File: src/rtl/dsp_mac_sequencer_if.sv
// rtl/dsp_mac_sequencer_if.sv - sample stream in and dot-product result out of the MAC sequencer
interface dsp_mac_sequencer_if #(
    parameter int CW = 16
);
    logic                 s_valid;
    logic                 s_ready;
    logic signed [24:0]   s_a;
    logic signed [24:0]   s_d;
    logic signed [17:0]   s_b;
    logic                 s_sub;
    logic                 s_last;

    logic                 m_valid;
    logic signed [47:0]   m_data;
    logic [CW-1:0]        m_count;

    modport master (
        output s_valid, s_a, s_d, s_b, s_sub, s_last,
        input  s_ready,
        input  m_valid, m_data, m_count
    );

    modport slave (
        input  s_valid, s_a, s_d, s_b, s_sub, s_last,
        output s_ready,
        output m_valid, m_data, m_count
    );
endinterface

File: src/rtl/dsp_mac_sequencer.sv
// rtl/dsp_mac_sequencer.sv - feeds a DSP48E1 p = b*(d+-a) + Z slice and captures one dot product per vector
module dsp_mac_sequencer #(
    parameter int CW = 16
) (
    input  logic               clock,
    input  logic               reset,
    dsp_mac_sequencer_if.slave sif,
    output logic signed [24:0] dsp_a,
    output logic signed [24:0] dsp_d,
    output logic signed [17:0] dsp_b,
    output logic [4:0]         dsp_mode,
    output logic               dsp_ce1,
    output logic               dsp_ce2,
    output logic               dsp_cem,
    output logic               dsp_cep,
    input  logic signed [47:0] dsp_p
);
    localparam logic [1:0]    Z_ZERO  = 2'b00;
    localparam logic [1:0]    Z_P     = 2'b10;
    localparam logic [CW-1:0] CNT_ONE = {{(CW-1){1'b0}}, 1'b1};
    localparam logic [CW-1:0] CNT_MAX = {CW{1'b1}};

    logic               accept;

    logic               first_q,  first_d;
    logic [CW-1:0]      cnt_q,    cnt_d;
    logic signed [24:0] a_q,      a_d;
    logic signed [24:0] d_q,      d_d;
    logic               sub_q,    sub_d;
    logic signed [17:0] b1_q,     b1_d;
    logic signed [17:0] b2_q,     b2_d;
    logic [1:0]         z1_q,     z1_d;
    logic [1:0]         z2_q,     z2_d;
    logic [1:0]         z3_q,     z3_d;
    logic [4:0]         last_q,   last_d;
    logic [CW-1:0]      cp_q [5];
    logic [CW-1:0]      cp_d [5];
    logic               m_valid_q, m_valid_d;
    logic signed [47:0] m_data_q,  m_data_d;
    logic [CW-1:0]      m_count_q, m_count_d;

    assign sif.s_ready = !reset;
    assign accept      = sif.s_valid & sif.s_ready;

    always_comb begin
        first_d = first_q;
        cnt_d   = cnt_q;
        if (accept) begin
            first_d = sif.s_last;
            if (first_q) begin
                cnt_d = CNT_ONE;
            end else if (cnt_q != CNT_MAX) begin
                cnt_d = cnt_q + CNT_ONE;
            end
        end

        // Bubbles zero the pre-adder inputs so the slice adds a zero product.
        a_d   = accept ? sif.s_a   : '0;
        d_d   = accept ? sif.s_d   : '0;
        sub_d = accept ? sif.s_sub : 1'b0;
        b1_d  = accept ? sif.s_b   : '0;
        b2_d  = b1_q;

        // Z select trails A/D so it reaches the OPMODE register with the product at M.
        z1_d  = (accept && first_q) ? Z_ZERO : Z_P;
        z2_d  = z1_q;
        z3_d  = z2_q;

        last_d = {last_q[3:0], accept & sif.s_last};
        cp_d[0] = cnt_d;
        for (int i = 1; i < 5; i++) begin
            cp_d[i] = cp_q[i-1];
        end

        m_valid_d = last_q[4];
        m_data_d  = last_q[4] ? dsp_p    : m_data_q;
        m_count_d = last_q[4] ? cp_q[4]  : m_count_q;
    end

    always_ff @(posedge clock) begin
        if (reset) begin
            first_q   <= 1'b1;
            cnt_q     <= '0;
            a_q       <= '0;
            d_q       <= '0;
            sub_q     <= 1'b0;
            b1_q      <= '0;
            b2_q      <= '0;
            z1_q      <= Z_ZERO;
            z2_q      <= Z_ZERO;
            z3_q      <= Z_ZERO;
            last_q    <= '0;
            for (int i = 0; i < 5; i++) begin
                cp_q[i] <= '0;
            end
            m_valid_q <= 1'b0;
            m_data_q  <= '0;
            m_count_q <= '0;
        end else begin
            first_q   <= first_d;
            cnt_q     <= cnt_d;
            a_q       <= a_d;
            d_q       <= d_d;
            sub_q     <= sub_d;
            b1_q      <= b1_d;
            b2_q      <= b2_d;
            z1_q      <= z1_d;
            z2_q      <= z2_d;
            z3_q      <= z3_d;
            last_q    <= last_d;
            for (int i = 0; i < 5; i++) begin
                cp_q[i] <= cp_d[i];
            end
            m_valid_q <= m_valid_d;
            m_data_q  <= m_data_d;
            m_count_q <= m_count_d;
        end
    end

    assign dsp_a    = a_q;
    assign dsp_d    = d_q;
    assign dsp_b    = b2_q;
    assign dsp_mode = {sub_q, z3_q, 2'b00};
    assign dsp_ce1  = 1'b1;
    assign dsp_ce2  = 1'b1;
    assign dsp_cem  = 1'b1;
    assign dsp_cep  = 1'b1;

    assign sif.m_valid = m_valid_q;
    assign sif.m_data  = m_data_q;
    assign sif.m_count = m_count_q;
endmodule

File: src/flat_wrapper.sv
// flat-port wrapper written by rule: the top's interface ports become plain ports
module dsp_mac_sequencer_flat 
#(
    parameter int CW = 16
)
  (clock, reset, dsp_a, dsp_d, dsp_b, dsp_mode, dsp_ce1, dsp_ce2, dsp_cem, dsp_cep, dsp_p, sif_s_valid, sif_s_a, sif_s_d, sif_s_b, sif_s_sub, sif_s_last, sif_s_ready, sif_m_valid, sif_m_data, sif_m_count);
  dsp_mac_sequencer_if #(.CW(CW)) sif_i ();
  input  logic clock;
  input  logic reset;
  output logic signed [24:0] dsp_a;
  output logic signed [24:0] dsp_d;
  output logic signed [17:0] dsp_b;
  output logic [4:0] dsp_mode;
  output logic dsp_ce1;
  output logic dsp_ce2;
  output logic dsp_cem;
  output logic dsp_cep;
  input  logic signed [47:0] dsp_p;
  input wire logic [$bits(sif_i.s_valid)-1:0] sif_s_valid;
  input wire logic [$bits(sif_i.s_a)-1:0] sif_s_a;
  input wire logic [$bits(sif_i.s_d)-1:0] sif_s_d;
  input wire logic [$bits(sif_i.s_b)-1:0] sif_s_b;
  input wire logic [$bits(sif_i.s_sub)-1:0] sif_s_sub;
  input wire logic [$bits(sif_i.s_last)-1:0] sif_s_last;
  output wire logic [$bits(sif_i.s_ready)-1:0] sif_s_ready;
  output wire logic [$bits(sif_i.m_valid)-1:0] sif_m_valid;
  output wire logic [$bits(sif_i.m_data)-1:0] sif_m_data;
  output wire logic [$bits(sif_i.m_count)-1:0] sif_m_count;
  assign sif_i.s_valid = sif_s_valid;
  assign sif_i.s_a = sif_s_a;
  assign sif_i.s_d = sif_s_d;
  assign sif_i.s_b = sif_s_b;
  assign sif_i.s_sub = sif_s_sub;
  assign sif_i.s_last = sif_s_last;
  assign sif_s_ready = sif_i.s_ready;
  assign sif_m_valid = sif_i.m_valid;
  assign sif_m_data = sif_i.m_data;
  assign sif_m_count = sif_i.m_count;
  dsp_mac_sequencer #(.CW(CW)) u_core (.clock(clock), .reset(reset), .sif(sif_i), .dsp_a(dsp_a), .dsp_d(dsp_d), .dsp_b(dsp_b), .dsp_mode(dsp_mode), .dsp_ce1(dsp_ce1), .dsp_ce2(dsp_ce2), .dsp_cem(dsp_cem), .dsp_cep(dsp_cep), .dsp_p(dsp_p));
endmodule
File: config.mk
export PLATFORM = ihp-sg13g2
export DESIGN_NAME = dsp_mac_sequencer_flat
export DESIGN_NICKNAME = d
export VERILOG_FILES = /design/src/rtl/dsp_mac_sequencer_if.sv /design/src/rtl/dsp_mac_sequencer.sv /design/src/flat_wrapper.sv
export SDC_FILE = /design/constraint.sdc
export NUM_CORES = 1
export LEC_CHECK = 0
export ABC_AREA = 1
export BUFFER_PORTS_ARGS = -buffer_cell sg13g2_buf_2
export CORE_ASPECT_RATIO = 0.6
export CORE_MARGIN = 30
export CORE_UTILIZATION = 52
export DETAILED_ROUTE_END_ITERATION = 8
export GPL_TIMING_DRIVEN = 1
export HOLD_SLACK_MARGIN = 0.1
export PLACE_DENSITY = 0.91
export SYNTH_ARGS = -nofsm -noshare
export SYNTH_HDL_FRONTEND = slang
export SYNTH_SLANG_ARGS = --single-unit
File: constraint.sdc
create_clock -name clock -period 1.8 [get_ports clock]
set_input_delay 0.09 -clock clock [delete_from_list [all_inputs] [get_ports clock]]
set_output_delay 0.09 -clock clock [all_outputs]
set_load 0.02 [all_outputs]
==> results of run 1 <==
## flip-flops by register name (all words and copies together), names as in the netlist
signal	flops
u_core.sub_q	1
u_core.first_q	1
u_core.cp_q	80
u_core.z2_q	1
u_core.dsp_b	18
u_core.sif.m_data	48
u_core.sif.m_count	16
u_core.b1_q	18
u_core.z1_q	1
u_core.sif.m_valid	1
u_core.dsp_a	25
u_core.z3_q	1
u_core.last_q	5
u_core.dsp_d	25
## power breakdown
part | total [mW] | internal [mW] | switching (mW)
registers | 7.39 | 7.36 | 0.0246
logic | 0.606 | 0.307 | 0.299
clock network | 4.61 | 3.03 | 1.58
total | 12.6 | 10.7 | 1.90
## through the flow
step	setup WS, ps	power (mW)	cell area (sq um)	utilization [%]
final	-95.9	12.6	24000	80.2
after CTS	9.87	12.5	23900	79.9
after floorplan	286	7.66	17900	-
after detailed placement	67.6	7.83	20300	67.6
after global placement	201	7.82	20300	67.6
after global routing	-196	12.9	24000	80.2
## path summary, 6_finish.rpt
check	startpoint	end	slack, ps	depth (start not counted)
max	u_core.cp_q[0][0]	u_core.cp_q[0][3]	-100	12
min	u_core.cp_q[3][14]	u_core.cp_q[4][14]	250	1
max reg2reg	u_core.cp_q[0][0]	u_core.cp_q[0][3]	-100	12
min reg2reg	u_core.cp_q[3][14]	u_core.cp_q[4][14]	250	1
## worst max-delay path: stages (launching register included)
cell and delay [ps]:
dfrbpq_2 220, nand2_2 80, nor3_2 180, nand4_1 240, nor3_2 190, nand3_1 150, nor2_2 70, nand3_1 150
nand2_2 140, buf_1 160, inv_4 70, nand2_1 50, nand2_1 60
## area by class of cell
cell class	count	area, sq um	area share, %
clock buffer	42	1710	7.11
clock inverter	1	5.44	0.0226
inverter	82	454	1.89
multi-input combinational	378	3390	14.1
sequential	241	11800	49.1
tie	248	1800	7.49
timing repair buffer	455	4870	20.3
## cells in the final DEF (no fill, tap or decap), types with 2 or more instances in the layout
cell           count
nand2_1           29
tiehi            245
buf_16            33
dlygate4sd3_1    120
dfrbpq_1         239
nand2_2            6
nor2b_1          150
nor2_1            19
a21oi_1           77
buf_8              9
nand4_1            3
inv_1             81
dfrbpq_2           2
buf_2            259
tielo              3
nand3_1            5
nor3_1             7
buf_1             75
nor3_2             4
o21ai_1           75
## repair_timing
action | in CTS | in global routing
endpoints found under the hold margin | 126 | 0
hold buffers | 120 | 0
setup buffers | 0 | 11
gates resized for setup | 0 | 5
setup endpoints to repair | 0 | 16
## cells by family after synthesis
family,share of synthesized area (%)
AOI/OAI and AO/OA,8.58
buffers and inverters,5.42
DFF,73.4
other,0.0903
and+or+nand+nor,12.5
## per-layer routing
layer   GRT usage (%)  share of wire [%]
Metal4          0.453                6.9
Metal5              0              0.064
Metal3           11.2                 31
Metal2           28.5                 62
==> flow_metrics.tcl, run 1 <==
set metrics [dict create \
    power_density_nw_per_um2 524 \
    synth.top_cell.area_share_pct 73.4 \
    cts_buffers 40 \
    gp_congestion 0.529 \
    grt_max_degree 9 \
    path_max_fanout 7 \
    area_delta_synth_final_pct 49.5 \
    via_count 7614 \
    die_x_microns 287 \
    ys.warnings.count 1 \
    wl_metal2_mm 27.0 \
    layout.nets 1567 \
    dp.cells 1273 \
    drv_fanout 0 \
    slew_viol_final 0 \
    hold_class "register to register" \
    synth_most_common_cell "dfrbpq_1" \
    grt_pass1_wl_mm 60.5 \
    numClockSinks 241 \
    seq_area_frac_synth_pct 73.4 \
    diodes 0 \
    path_class "register to register" \
    track_usage_pct 9.58 \
    setup_slack_ps -95.9 \
    drive_gt1_share_pct 21.9 \
    total_leakage_power_nw 597 \
    cts_tree "done" \
    startpoint_type "register" \
    grt_pass1_vias 7435 \
    yosys-top-cells-area "dfrbpq_1, nor2b_1, a21oi_1, o21ai_1, inv_1" \
    hold_viol 0 \
    fin_crit_sh_pct 105 \
    min_period_ps 1900 \
    drv_cap 0 \
    clk_pin_slew_worst_paths_ps 30 \
    ant_nets 0 \
    ys_top_cells_by_count "dfrbpq_1, nor2b_1, inv_1" \
    via_per_inst 5.26 \
    fin_worst_skew_ps 6.33 \
    grt.overflow.total 0 \
    required_ps 1960 \
    core_area_sq_um 30000 \
    synth.distinct_cells 22 \
    synth_ff_type "dfrbpq_1" \
    synthCells 753 \
    ioPinCount 264 \
    drtIter0Drc 722 \
    fmax_mhz 527 \
    status "finished, violations left" \
    ys_ff_latch 241 \
    drc 0 \
    fill_cells 994 \
    hpwl_mm 26.1 \
    fin_tns_setup_ps -588 \
    start_util_pct 53.6 \
    peakVddDrop_mv 3.82 \
    antenna_found_initial 0 \
    end_kind "register" \
    holdWs_ps 252 \
    syn_area_per_cell_sq_um 21.3 \
    wl_per_cell_microns 30.2 \
    violations "setup timing" \
    ctsHtreeMaxLevel 3 \
    wl_mm 43.7 \
    clockBufferDepth 3 \
    root_buffer "buf_8" \
    arrival_ps 2050 \
    clk_latency_ps 280 \
    slew_headroom_pct 88.5 \
    yosys.area.top_type "dfrbpq_1" \
    wl_metal3_mm 13.6 \
    first_pass_iters 5 \
    mappedNetlistArea_sq_um 16100 \
    wl_metal4_mm 3.04 \
    fp-row-count 35 \
    io_buffers 256 \
    dieArea_sq_um 56300 \
    finalSetupViolations 13 \
    fp.dieH_microns 196 \
    stdcell_count 1447 \
    taps 0 \
    worst_pin_slew_ps 288 \
]
Note: power is estimated with default switching activity, not from simulation.
==> run 2, diff against run 1 <==
--- a/config.mk
+++ b/config.mk
@@ -9,11 +9,12 @@
 export BUFFER_PORTS_ARGS = -buffer_cell sg13g2_buf_2
 export CORE_ASPECT_RATIO = 0.6
 export CORE_MARGIN = 30
-export CORE_UTILIZATION = 52
+export CORE_UTILIZATION = 56
+export CTS_CLUSTER_SIZE = 8
 export DETAILED_ROUTE_END_ITERATION = 8
 export GPL_TIMING_DRIVEN = 1
 export HOLD_SLACK_MARGIN = 0.1
-export PLACE_DENSITY = 0.91
+export PLACE_DENSITY = 0.95
 export SYNTH_ARGS = -nofsm -noshare
 export SYNTH_HDL_FRONTEND = slang
 export SYNTH_SLANG_ARGS = --single-unit
==> constraint.sdc (replaced) <==
create_clock -name clock -period 2.3 [get_ports clock]
set_input_delay 0.115 -clock clock [delete_from_list [all_inputs] [get_ports clock]]
set_output_delay 0.115 -clock clock [all_outputs]
set_load 0.02 [all_outputs]
==> run 2 against run 1 <==
Compared with the run above: the run now ends clean; flip-flop and latch count unchanged; routed wire length rose by 7.6%; global-route usage increased by 1.7 points; clock skew is 1.6 ps higher; die area down 5.3%; clock-buffer cell count stayed put; critical endpoint is now u_core.cp_q[0][1].
==> flow_metrics.tcl, run 2 (synthesized netlist as in run 1, its figures left out) <==
set metrics [dict create \
    dp.cells 1265 \
    stdcell_count 1427 \
    hold_buffers 119 \
    grt_pass1_vias 7954 \
    io_buffers 256 \
    design_area_sq_um 23900 \
    placed_area_sq_um 20200 \
    layout_commonest_cell "buf_2" \
    fin_tns_setup_ps 0 \
    hold_class "input pin to register" \
    rsz0062_at_grt "no" \
    clk_latency_ps 290 \
    diodes 0 \
    arrival_ps 2210 \
    min_to "u_core.cp_q[0][15]" \
    wl_mm 47.0 \
    hold_depth 4 \
    wl_per_cell_microns 32.9 \
    min_from "sif_s_valid" \
    layout.nets 1547 \
    r2r_start "u_core.cp_q[0][0]" \
    via_count 7969 \
    drive_gt1_share_pct 21.9 \
    p_int_mw 8.37 \
    drv_cap 0 \
    fin_crit_sh_pct 89.7 \
    seq_power_share_pct 58.3 \
    cts_tree "done" \
    hold_viol 0 \
    fin_worst_skew_ps 7.95 \
    p_sw_mw 1.55 \
    track_usage_pct 11.3 \
    via_per_inst 5.58 \
    hpwl_mm 26.5 \
    grt_max_degree 9 \
    cts_buffers 40 \
    numClockSinks 241 \
    die_x_microns 279 \
    pwr-share-comb_pct 4.9 \
    start_util_pct 57.3 \
    clk_pin_slew_worst_paths_ps 30 \
    path_max_fanout 8 \
    worst_pin_slew_ps 279 \
    utilization_pct 85.0 \
    startpoint_type "register" \
    gp_congestion 0.534 \
    rr_worst_depth 11 \
    ioPinCount 264 \
    fmax_mhz 485 \
    clkPwrFrac_pct 36.8 \
    min_period_ps 2060 \
    drv_fanout 0 \
    end_kind "register" \
    mostFrequentLayoutCells "buf_2, tiehi, dfrbpq_1" \
    cts_setup_buffers 0 \
    ff2ff_setup_slack_ps 240 \
    required_ps 2450 \
    regMostFlops "u_core.cp_q" \
    status "finished clean" \
    core_area_sq_um 28100 \
    grt_pass1_wl_mm 66.9 \
    dieArea_sq_um 53300 \
    drtIter0Drc 712 \
    peakVddDrop_mv 4.51 \
    power_density_nw_per_um2 415 \
    slew_headroom_pct 88.9 \
    fp.dieH_microns 191 \
    slew_viol_final 0 \
    root_buffer "buf_8" \
    taps 0 \
    ant_nets 0 \
    r2r_end "u_core.cp_q[0][1]" \
    area_delta_synth_final_pct 48.4 \
    finalSetupViolations 0 \
    clockBufferDepth 3 \
    fp-row-count 34 \
    netSwitchingFraction_pct 15.6 \
    first_pass_iters 5 \
    ctsResizeCount 0 \
    antenna_found_initial 0 \
    grt.overflow.total 0 \
    drc 0 \
    path_class "register to register" \
    ctsHtreeMaxLevel 3 \
    total_leakage_power_nw 501 \
    largest_reg_flops 80 \
]
==> run 2: cell types whose count changed in the layout (fill, tap and decap cells not counted), sizes merged <==
cell         before  now
buf             377  358
dlygate4sd3     120  119
==> run 2: final cells by class <==
cell class / instances / area, sq um
Fill cell: 770 / 4210
Clock buffer: 42 / 1710
Tie cell: 248 / 1800
Timing Repair Buffer: 435 / 4700
Inverter: 82 / 454
Sequential cell: 241 / 11800
Clock inverter: 1 / 5.44
Multi-Input combinational cell: 378 / 3380
==> run 2: per-layer routing <==
layer,up-vias,track usage [%],routed length (microns)
Metal3,443,13.0,15200
Metal4,8,1.10,3140
Metal5,-,0,19
Metal1,3665,-,-
Metal2,3853,33.5,28700
==> run 2: per-stage QoR <==
step / setup slack (ps) / total power [mW] / hold slack [ps]
2_1_floorplan: 786 / 5.99 / 205
3_3_place_gp: 567 / 6.12 / 247
3_5_place_dp: 404 / 6.13 / 248
4_1_cts: 321 / 9.81 / 126
5_1_grt: 104 / 10.1 / 158
6_report: 237 / 9.92 / 159
==> run 2: worst max-delay path by stage <==
stage / cells past startpoint / endpoint / from / slack, ps
3_3_place_gp: 12 / u_core.cp_q[0][5] / u_core.cp_q[0][0] / 570
5_1_grt: 11 / u_core.cp_q[0][1] / u_core.cp_q[0][0] / 100
3_5_place_dp: 12 / u_core.cp_q[0][7] / u_core.cp_q[0][0] / 400
6_report: 11 / u_core.cp_q[0][1] / u_core.cp_q[0][0] / 240
4_1_cts: 12 / u_core.cp_q[0][7] / u_core.cp_q[0][0] / 320
2_1_floorplan: 12 / u_core.cp_q[0][10] / u_core.cp_q[0][0] / 790
==> run 2: power by group through the flow <==
stage	Clock, mW	Sequential (mW)	Combinational (mW)
detailed placement	0	5.82	0.308
global route	3.78	5.78	0.516
global placement	0	5.82	0.298
floorplan	0	5.85	0.145
CTS	3.59	5.78	0.441
finish	3.65	5.78	0.484
==> run 2: critical path: stages, from the launching register on <==
cell	delay (ps)
dfrbpq_1	250
nand2_2	90
nor3_2	180
nand4_1	230
nor3_2	240
nand3_1	270
nor2_2	90
nand3_1	130
nand2_2	160
buf_1	180
nand2_1	80
o21ai_1	40
